## src/rtl/instr_fetch_unit.sv

```systemverilog
// rtl/instr_fetch_unit.sv - PC register and instruction fetch stage with req/ready memory handshake
// Optional IFU_PERF_EN adds retired-instruction and fetch-wait counters.
module instr_fetch_unit #(
    parameter logic [31:0] RESET_PC = 32'h0000_0000,
    parameter int          WAIT_MAX = 16
) (
    input  logic        clk,
    input  logic        rst_n,
    input  logic        advance,
    input  logic        branch,
    input  logic        jump,
    input  logic        zero,
    output logic        imem_req,
    output logic [31:0] imem_addr,
    input  logic        imem_ready,
    input  logic [31:0] imem_rdata,
    output logic [31:0] instr,
    output logic        instr_valid,
    output logic [31:0] pc,
    output logic [31:0] pc_plus4,
`ifdef IFU_PERF_EN
    output logic [31:0] retired_cnt,
    output logic [31:0] wait_cnt,
`endif
    output logic        fetch_err
);

    typedef enum logic [1:0] {
        S_BOOT  = 2'd0,
        S_FETCH = 2'd1,
        S_VALID = 2'd2,
        S_ERR   = 2'd3
    } state_t;

    localparam logic [7:0] WAIT_LAST = 8'(WAIT_MAX - 1);

    state_t      r_state;
    state_t      w_next_state;
    logic [31:0] r_pc;
    logic [31:0] r_instr;
    logic [7:0]  r_wait;
    logic [7:0]  w_wait_next;
    logic        w_load_instr;
    logic        w_take_adv;
    logic [31:0] w_pc_plus4;
    logic [31:0] w_br_off;
    logic [31:0] w_next_pc;

    assign w_pc_plus4 = r_pc + 32'd4;
    assign w_br_off   = {{14{r_instr[15]}}, r_instr[15:0], 2'b00};

    // Jump beats branch; a branch without zero falls through.
    always_comb begin
        w_next_pc = w_pc_plus4;
        if (jump) begin
            w_next_pc = {w_pc_plus4[31:28], r_instr[25:0], 2'b00};
        end else if (branch && zero) begin
            w_next_pc = w_pc_plus4 + w_br_off;
        end
    end

    always_comb begin
        w_next_state = r_state;
        w_wait_next  = r_wait;
        w_load_instr = 1'b0;
        w_take_adv   = 1'b0;
        case (r_state)
            S_BOOT: begin
                w_next_state = S_FETCH;
                w_wait_next  = 8'd0;
            end
            S_FETCH: begin
                if (imem_ready) begin
                    w_next_state = S_VALID;
                    w_load_instr = 1'b1;
                    w_wait_next  = 8'd0;
                end else begin
                    w_wait_next = r_wait + 8'd1;
                    if (r_wait == WAIT_LAST) begin
                        w_next_state = S_ERR;
                    end
                end
            end
            S_VALID: begin
                if (advance) begin
                    w_next_state = S_FETCH;
                    w_take_adv   = 1'b1;
                    w_wait_next  = 8'd0;
                end
            end
            S_ERR: begin
                w_next_state = S_ERR;
            end
            default: begin
                w_next_state = S_BOOT;
            end
        endcase
    end

    always_ff @(posedge clk) begin
        if (!rst_n) begin
            r_state <= S_BOOT;
            r_pc    <= RESET_PC;
            r_instr <= 32'd0;
            r_wait  <= 8'd0;
        end else begin
            r_state <= w_next_state;
            r_wait  <= w_wait_next;
            if (w_load_instr) begin
                r_instr <= imem_rdata;
            end
            if (w_take_adv) begin
                r_pc <= {w_next_pc[31:2], 2'b00};
            end
        end
    end

`ifdef IFU_PERF_EN
    logic [31:0] r_retired_cnt;
    logic [31:0] r_wait_cnt;

    always_ff @(posedge clk) begin
        if (!rst_n) begin
            r_retired_cnt <= 32'd0;
            r_wait_cnt    <= 32'd0;
        end else begin
            if (r_state == S_VALID && advance) begin
                r_retired_cnt <= r_retired_cnt + 32'd1;
            end
            if (r_state == S_FETCH && !imem_ready) begin
                r_wait_cnt <= r_wait_cnt + 32'd1;
            end
        end
    end

    assign retired_cnt = r_retired_cnt;
    assign wait_cnt    = r_wait_cnt;
`endif

    assign imem_req    = (r_state == S_FETCH);
    assign instr_valid = (r_state == S_VALID);
    assign fetch_err   = (r_state == S_ERR);
    assign imem_addr   = r_pc;
    assign pc          = r_pc;
    assign pc_plus4    = w_pc_plus4;
    assign instr       = r_instr;

endmodule

```

## config.mk

```make
export PLATFORM = ihp-sg13g2
export DESIGN_NAME = instr_fetch_unit
export DESIGN_NICKNAME = d
export VERILOG_FILES = /design/src/rtl/instr_fetch_unit.sv
export SDC_FILE = /design/constraint.sdc
export NUM_CORES = 1
export LEC_CHECK = 0
export BUFFER_PORTS_ARGS = -buffer_cell sg13g2_buf_2
export CORE_ASPECT_RATIO = 0.7
export CORE_UTILIZATION = 57
export DETAILED_ROUTE_END_ITERATION = 6
export GPL_TIMING_DRIVEN = 0
export PLACE_DENSITY = 0.81
export SETUP_SLACK_MARGIN = 0.4
export SLEW_MARGIN = 20
export SYNTH_ARGS = -nofsm -noshare
export SYNTH_HDL_FRONTEND = slang
export SYNTH_SLANG_ARGS = --single-unit
```

## constraint.sdc

```tcl
create_clock -name clk -period 3.29 [get_ports clk]
set_input_delay 0.329 -clock clk [delete_from_list [all_inputs] [get_ports clk]]
set_output_delay 0.329 -clock clk [all_outputs]
set_load 0.05 [all_outputs]
```

==> summary.md, run 1 <==
| Metric | Value |
|---|---|
| Crit Path Category | register to register |
| Total die area | 32000 um^2 |
| Crit-path max cell delay | 0.26 ns |
| Worst Path Max Fanout | 8 |
| Critical Path RT | 3.46 ns |
| Clk slew on worst S/H paths | 0.03 ns |
| CP cell instances | buf_8 -> buf_16 -> and4_1 -> buf_8 -> xnor2_1 -> buf_4 -> buf_8 -> a221oi_1 -> buf_2 -> a221oi_1 -> or4_1 -> buf_8 -> a221oi_1 -> o21ai_1 -> buf_4 -> buf_8 -> buf_16 -> or3_1 -> a221oi_1 -> xnor2_1 -> nor2_1 |
| Largest net degree at the start of global routing | 17 |
| Final Hold Fails | 0 |
| Relative slew slack | 83.7% |
| Cell taking the most area after synthesis | dfrbpq_1 |
| Leakage | 386 nW |
| Initial Util | 58.7% |
| CP arrival | 2.92 ns |
| GRT Residual Overflow | 0 |
| Antenna Cells | 0 |
| Max Slew Vio Count | 0 |
| Initial antenna violation count | 0 |
| GPL Wtd Cong | 0.536 |
| Max-fanout violation count | 1 |
| Metal2 wire length | 15.7 mm |
| Nets@finish | 1314 |
| Run status | complete, but fails checks |
| Synth top area cells | dfrbpq_1 30%, buf_1 7.2%, a21oi_1 6.3%, nand3_1 6.0%, nand2_1 5.9% |
| Clock sinks | 72 |
| Final setup fails | 0 |
| I/O Buffers | 160 |
| Std cell rows | 31 |
| Post-Syn Area per Cell | 12.6 um^2 |
| Global-route wire length before repair | 55.3 mm |
| Final ANT Viol Nets | 0 |
| Fin area | 15400 um^2 |
| Top cell family by delay on the critical path | buffers and inverters |
| Max VDD drop | 0.00599 V |
| Worst Clk Skew | 0.00717 ns |
| Yosys reg bits | 72 |
| Height of the die | 155 um |
| Worst hold path type | primary input to register |
| FILL cells | 939 |
| Mapped Cells | 931 |
| Max Root-Sink Buffers | 2 |
| Width of the die | 207 um |
| Wire length on Metal4 | 3.07 mm |
| Skew-Pair Late Insertion Delay | 0.30 ns |
| WL Metal3 | 17.9 mm |
| Mapped cell area | 11700 um^2 |
| Iteration-0 DRC count of the detailed router | 721 |
| Wire per inst | 29.2 um |
| Yosys cell types | 36 |
| Clock buffer count from CTS | 17 |
| Tap Cells | 0 |
| Setup TNS | 0 ns |
| CTS tree | done |
| YS warnings | 1 |
| Most used flip-flop cell after synthesis | dfrbpq_1 |
| Worst path buffer plus inverter count | 10 |
| Vias | 8229 |
| Drt drc | 0 |
| Period utilization | 83.7% |
| H-tree levels | 4 |
| Failing checks | max-fanout violations |
| Uppermost layer routed | Metal5 |
| Multi-input logic area | 6940 um^2 |
| Placement Cell Area | 14200 um^2 |
| Number of global-route vias before repair | 7911 |
| Seq. cell area | 3530 um^2 |
| Total routed wirelength | 37.4 mm |
| Critical Path End Type | register |
| Max-cap viol count | 0 |
| Final min period | 2.75 ns |
| DR pass1 iterations | 5 |
| Fmax | 0.363 GHz |
| Worst slew pin tran | 0.410 ns |
| Area Growth Syn to Fin | 31.4% |
| Crit path top cell by count | buf_8 |
| Core area | 20000 um^2 |
| Post-DP HPWL | 28.9 mm |
| Yosys top cell area share | 30.0% |
| Setup repair after global routing missed its margin | no |
| I/O pin cnt | 170 |
| Root buffer cell | buf_8 |
| Via-per-instance ratio | 6.42 |
| Slowest cell on crit path | or4_1 |
| Sequential share of the synthesized area | 30.0% |
| Fraction of layout cells with a size suffix above 1 | 17.6% |
| Gr usage total | 15.1% |
| Startpoint types | register |
| Pwr/cell area | 172 nW/um^2 |
| Hold buffers post-CTS | 0 |
stage by stage:
stage,std cells,total power [W],utilization [%],worst slack [ns],hold slack [ns]
2_1_floorplan,1007,0.00146,-,0.623,0.265
3_3_place_gp,1167,0.00156,68.7,0.564,0.277
3_5_place_dp,1222,0.00158,70.7,0.0275,0.294
4_1_cts,1251,0.00265,74.9,0.403,0.188
5_1_grt,1281,0.00273,77.1,0.381,0.183
6_report,1281,0.00266,77.1,0.536,0.205
kinds of logic after synthesis:
family | after synthesis | synth area share [%]
buffers and inverters | 173 | 11.0
flip-flops | 72 | 30.0
XOR/XNOR | 45 | 5.56
AND/OR/NAND/NOR | 424 | 32.5
other | 2 | 0.124
multiplexers | 26 | 4.70
AO/OA/AOI/OAI | 189 | 16.1
synthesized netlist by cell type, types with 18 or more instances:
cell type / n
a21oi_1: 82
a221oi_1: 23
a22oi_1: 18
and2_1: 30
buf_1: 117
dfrbpq_1: 72
inv_1: 38
mux2_1: 22
nand2_1: 95
nand3_1: 78
nand4_1: 28
nor2_1: 78
nor3_1: 31
o21ai_1: 61
xnor2_1: 31
where the power goes:
group | internal, W | total, W | switching (W)
Clock | 0.000734 | 0.00107 | 0.000333
Combinational | 0.000109 | 0.000358 | 0.000249
Sequential | 0.00122 | 0.00124 | 0.0000144
Total | 0.00206 | 0.00266 | 0.000596
tightest hold or removal path, cell delays in order:
cell     delay, ns
buf_2         0.06
nand3_1       0.03
a21oi_1       0.05
registers in the layout, summed over array words and instances, names as in the netlist:
| signal | count |
|---|---|
| instr | 32 |
| imem_addr | 30 |
| r_wait | 8 |
| r_state | 2 |
routing by layer:
metal,vias to the layer above,track usage (%)
Metal1,3872,-
Metal2,3717,33.3
Metal3,560,26.9
Metal4,80,0.671
Metal5,-,0.297
path summary, 6_finish.rpt:
check / from / to / slack (ns) / cells after the start
setup / recovery: imem_addr[4] / imem_addr[28] / 0.54 / 21
hold / removal: imem_rdata[25] / instr[25] / 0.21 / 3
setup reg to reg: imem_addr[4] / imem_addr[28] / 0.54 / 21
hold reg to reg: instr[31] / instr[31] / 0.30 / 2
layout by cell type (no fill, tap or decap), types with 18 or more instances in the layout:
master,count
buf_2,177
and2_1,30
buf_16,19
nor2_1,77
xnor2_1,31
nand4_1,28
buf_1,191
nand3_1,78
a21oi_1,80
inv_1,45
nand2_1,95
mux2_1,22
a221oi_1,23
a22oi_1,18
dfrbpq_1,69
o21ai_1,61
nor3_1,31
tiehi,72
repair_timing:
item / 4_1_cts / 5_1_grt
endpoints found under the setup margin: 18 / 20
pin swaps: 7 / 24
setup buffers: 4 / 28
resized for setup: 10 / 27
gates cloned: 0 / 0
final cells by class:
class / instances / share of cell area [%]
Buffer: 135 / 7.18
Clock buffer: 17 / 4.86
Clock inverter: 8 / 0.282
Inverter: 38 / 1.35
Multi-Input combinational cell: 684 / 45.0
Sequential cell: 72 / 22.9
Tie cell: 78 / 3.67
Timing Repair Buffer: 249 / 14.8
(Power assumes the default switching activity.)
==> inputs of run 2 (changes only) <==
ABC_AREA = 1   (was default)
CORE_UTILIZATION = 54   (was 57)
PLACE_DENSITY = 0.8   (was 0.81)
clock period = 2.58 ns   (was 3.29 ns; I/O delays follow)
==> summary.md, run 2 <==
| Metric | Value |
|---|---|
| Worst Clk Skew | 0.00561 ns |
| Fin area | 15600 um^2 |
| Vias | 9249 |
| CTS tree | done |
| Run status | complete, but fails checks |
| Fmax | 0.235 GHz |
| DR pass1 iterations | 7 |
| Critical Path End Type | register |
| Wire per inst | 33.6 um |
| Placement Cell Area | 11700 um^2 |
| Top cell family by delay on the critical path | buffers and inverters |
| Worst Path Max Fanout | 4 |
| Via-per-instance ratio | 6.72 |
| Skew-Pair Late Insertion Delay | 0.30 ns |
| Root buffer cell | buf_8 |
| Max reg flops | 32 |
| Post-placement setup slack | -1.02 ns |
| Clock buffer count from CTS | 17 |
| Max-cap viol count | 0 |
| Nets@finish | 1402 |
| Top-count cell post-synth | inv_1 |
| Clock sinks | 72 |
| Yosys cell types | 31 |
| Critical Path RT | 2.72 ns |
| Max Slew Vio Count | 0 |
| Crit Path Category | register to register |
| Hold Startpoint | imem_rdata[1] |
| Area Growth Syn to Fin | 65.3% |
| Worst hold path type | primary input to register |
| Cell taking the most area after synthesis | dfrbpq_1 |
| GRT Residual Overflow | 0 |
| Final min period | 4.26 ns |
| Mapped cell area | 9460 um^2 |
| Most frequent cells in the layout | 338 x buf_1, 212 x buf_2, 117 x inv_1 |
| Critical path origin | imem_addr[3] |
| Final Hold Fails | 0 |
| Crit path top cell by count | buf_1 |
| Height of the die | 146 um |
| GPL Wtd Cong | 0.569 |
| Commonest cells post-synth | 113 x inv_1, 92 x a21oi_1, 84 x nand2_1 |
| Drt drc | 0 |
| Post-Syn Area per Cell | 12.4 um^2 |
| Tap Cells | 0 |
| Reg2reg start | imem_addr[3] |
| Yosys top cell area share | 37.3% |
| YS warnings | 1 |
| Most used flip-flop cell after synthesis | dfrbpq_1 |
| Std cell rows | 28 |
| Largest net degree at the start of global routing | 17 |
| Mapped Cells | 761 |
| Final setup fails | 37 |
| Max-fanout violation count | 1 |
| Post-DP HPWL | 21.6 mm |
| Synth top area cells | dfrbpq_1 37%, a21oi_1 8.8%, o21ai_1 6.8%, inv_1 6.5%, nand2_1 6.4% |
| Initial antenna violation count | 0 |
| Iteration-0 DRC count of the detailed router | 1434 |
| I/O Buffers | 162 |
| Total routed wirelength | 46.3 mm |
| H-tree levels | 4 |
| CP arrival | 4.39 ns |
| Worst slew pin tran | 0.634 ns |
| Max VDD drop | 0.00409 V |
| Number of global-route vias before repair | 7189 |
| Core area | 16700 um^2 |
| Gr usage total | 16.5% |
| Pwr/cell area | 238 nW/um^2 |
| Max Root-Sink Buffers | 2 |
| Startpoint types | register |
| Slowest cell on crit path | o21ai_1 |
| I/O pin cnt | 170 |
| Final ANT Viol Nets | 0 |
| Width of the die | 193 um |
| Fraction of layout cells with a size suffix above 1 | 26.7% |
| Total die area | 28200 um^2 |
| Setup repair after global routing missed its margin | yes |
| Failing checks | max-fanout violations, negative setup slack |
| Relative slew slack | 74.7% |
| Commonest non-fill, non-tap cell in the layout | buf_1 |
| Worst path buffer plus inverter count | 24 |
| Clk slew on worst S/H paths | 0.03 ns |
| Global-route wire length before repair | 52.2 mm |
| Crit-path max cell delay | 0.23 ns |
| Hold buffers post-CTS | 0 |
| Initial Util | 56.6% |
| Yosys reg bits | 72 |
| Final setup margin | -1.68 ns |
| Sequential share of the synthesized area | 37.3% |
| Antenna Cells | 0 |
| Leakage | 259 nW |
| Period utilization | 165% |
run 2: cell type report:
class	count	area (um^2)
fill	294	1070
sequential	72	3530
clock inverter	8	43.5
timing repair buffer	507	4520
multi-input combinational	499	5000
inverter	121	684
tie	78	566
clock buffer	24	800
buffer	67	501
run 2: kinds of logic after synthesis:
group | after synthesis | share of synthesized area (%)
and+or+nand+nor | 261 | 23.3
AOI/OAI and AO/OA | 194 | 20.1
buffers and inverters | 188 | 12.4
DFF | 72 | 37.3
xor gates and xnor gates | 44 | 6.75
other | 2 | 0.153
run 2: routing by layer:
| metal | vias to the layer above | track usage [%] | routed length (um) |
|---|---|---|---|
| Metal2 | 4044 | 38.7 | 16900 |
| Metal1 | 3633 | - | - |
| Metal4 | 204 | 3.22 | 10900 |
| Metal5 | - | 0 | 1500 |
| Metal3 | 1368 | 25.5 | 17000 |
run 2: worst paths after layout:
path,slack [ns],cells after the start,endpoint
min,0.12,3,instr[1]
max reg2reg,-1.68,39,imem_addr[13]
max,-1.68,39,imem_addr[13]
min reg2reg,0.31,2,r_wait[7]
run 2: tightest hold or removal path, delay by kind of cell:
family / cells / cell delay [ns]
buffers and inverters: 2 / 0.09
AOI/OAI and AO/OA: 1 / 0.05
run 2: through the flow:
stage / power, W / instances / hold WS [ns] / TNS (ns) / util (%)
floorplan: 0.00196 / 837 / 0.285 / -10.34 / -
global placement: 0.00211 / 999 / 0.298 / -11.11 / 68.8
detailed placement: 0.00214 / 1029 / 0.302 / -12.43 / 70.1
CTS: 0.00356 / 1241 / 0.105 / -15.09 / 85.3
global route: 0.00381 / 1376 / 0.0924 / -39.68 / 93.6
finish: 0.00373 / 1376 / 0.122 / -34.14 / 93.6
run 2: timing repair:
item,in CTS,in global routing
setup buffers,180,135
gates resized for setup,80,104
endpoints found under the setup margin,35,42
pin swaps,51,45
run 2: report_power, final:
part / internal [W] / switching [W]
clock: 0.000968 / 0.000458
combinational: 0.000210 / 0.000468
sequential: 0.00158 / 0.0000441
total: 0.00276 / 0.000970
==> inputs of run 3 (changes only) <==
SKIP_CTS_REPAIR_TIMING = 1   (was default)
==> summary.md, run 3 (synthesis results as in run 2) <==
| Metric | Value |
|---|---|
| H-tree levels | 4 |
| Critical Path RT | 2.76 ns |
| Leakage | 282 nW |
| Fmax | 0.265 GHz |
| Failing checks | max-fanout violations, negative setup slack |
| Vias | 7137 |
| Multi-input logic area | 4890 um^2 |
| Std cell rows | 28 |
| Reg2reg start | imem_addr[3] |
| Most frequent cells in the layout | 232 x buf_1, 159 x buf_2, 118 x inv_1 |
| Post-DP HPWL | 21.6 mm |
| Critical Path End Type | register |
| Nets@finish | 1234 |
| GPL Wtd Cong | 0.569 |
| Width of the die | 193 um |
| Max VDD drop | 0.0167 V |
| Hold depth | 3 |
| Clock sinks | 72 |
| Hold Startpoint | imem_rdata[7] |
| I/O Buffers | 162 |
| Antenna Cells | 0 |
| DR pass1 iterations | 5 |
| FILL cells | 640 |
| Worst slew pin tran | 0.515 ns |
| Root buffer cell | buf_8 |
| Worst Clk Skew | 0.0112 ns |
| GRT Residual Overflow | 0 |
| Cells on worst reg2reg path | 35 |
| Iteration-0 DRC count of the detailed router | 778 |
| Final setup fails | 31 |
| I/O pin cnt | 170 |
| CP arrival | 3.94 ns |
| Critical path origin | imem_addr[3] |
| Run status | complete, but fails checks |
| Number of global-route vias before repair | 6031 |
| Final ANT Viol Nets | 0 |
| Total die area | 28200 um^2 |
| Max-cap viol count | 0 |
| Max Slew Vio Count | 0 |
| Clk slew on worst S/H paths | 0.03 ns |
| Final setup margin | -1.19 ns |
| Total routed wirelength | 32.6 mm |
| Metal2 wire length | 13.8 mm |
| Skew-Pair Late Insertion Delay | 0.31 ns |
| Tap Cells | 0 |
| Height of the die | 146 um |
| Clock buffer count from CTS | 17 |
| Startpoint types | register |
| Max-fanout violation count | 1 |
| Wire per inst | 27.0 um |
| Reg-to-reg setup timing slack | -1.19 ns |
| WL Metal3 | 14.2 mm |
| CTS tree | done |
| Max Root-Sink Buffers | 2 |
| Commonest non-fill, non-tap cell in the layout | buf_1 |
| Pwr/cell area | 256 nW/um^2 |
| Worst Path Max Fanout | 4 |
| Slowest cell on crit path | dfrbpq_2 |
| Destination of the worst hold path | instr[7] |
| Crit path top cell by count | nand3_1 |
| Wire length on Metal4 | 4.10 mm |
| Global-route wire length before repair | 40.6 mm |
| Final Hold Fails | 0 |
| Largest net degree at the start of global routing | 17 |
| Uppermost layer routed | Metal5 |
| Via-per-instance ratio | 5.91 |
| Period utilization | 146% |
| Crit Path Category | register to register |
| Seq. cell area | 3530 um^2 |
| Area Growth Syn to Fin | 48.6% |
| Initial antenna violation count | 0 |
| Core area | 16700 um^2 |
| Worst hold path type | primary input to register |
| Initial Util | 56.6% |
| Setup TNS | -22.27 ns |
| Total power | 0.00359 W |
| Relative slew slack | 79.4% |
| Crit-path max cell delay | 0.22 ns |
| R2R Path End | imem_addr[30] |
| Final min period | 3.77 ns |
| Setup repair after global routing missed its margin | yes |
| Drt drc | 0 |
| Max reg flops | 32 |
| Gr usage total | 12.7% |
| Fraction of layout cells with a size suffix above 1 | 23.1% |
==> run 3: how the worst max path moves through the flow <==
stage,to,slack [ns],depth (start not counted)
after floorplan,imem_addr[31],-1.01,34
after global placement,imem_addr[31],-0.96,34
after detailed placement,imem_addr[30],-1.02,35
after CTS,pc_plus4[31],-1.14,30
after global routing,imem_addr[30],-1.44,38
final,imem_addr[30],-1.19,35
==> run 3: cell type report <==
type | count | share of cell area [%]
multi-input combinational | 499 | 34.8
sequential | 72 | 25.1
timing repair buffer | 339 | 21.6
clock buffer | 24 | 5.69
inverter | 121 | 4.85
tie | 78 | 4.03
buffer | 67 | 3.56
clock inverter | 8 | 0.310
==> run 3: report_power, final <==
group / total, W / internal (W) / switching [W]
sequential: 0.00162 / 0.00158 / 0.0000395
clock: 0.00141 / 0.000968 / 0.000438
combinational: 0.000566 / 0.000171 / 0.000394
total: 0.00359 / 0.00272 / 0.000871
==> run 3: through the flow <==
stage | area (um^2) | setup WS (ns) | util (%) | instances | hold WS (ns)
after global routing | 14100 | -1.44 | 84.1 | 1208 | 0.103
after global placement | 11500 | -0.963 | 68.8 | 999 | 0.298
after CTS | 12600 | -1.14 | 75.2 | 1061 | 0.105
final | 14100 | -1.19 | 84.1 | 1208 | 0.116
after floorplan | 10000 | -1.01 | - | 837 | 0.285
after detailed placement | 11700 | -1.02 | 70.1 | 1029 | 0.302
==> run 3: worst max-delay path: cells and delay by family (launching register included) <==
kind                      cells  cell delay, ns
and+or+nand+nor              31            2.96
AOI/OAI and AO/OA             1            0.05
buffers and inverters         2            0.20
DFF                           1            0.22
xor gates and xnor gates      1            0.22
==> run 3: layer usage <==
layer   global-route usage, %  vias to the layer above
Metal3                   22.8                      611
Metal4                  0.821                       50
Metal5                      0                        -
Metal1                      -                     3293
Metal2                   27.5                     3183
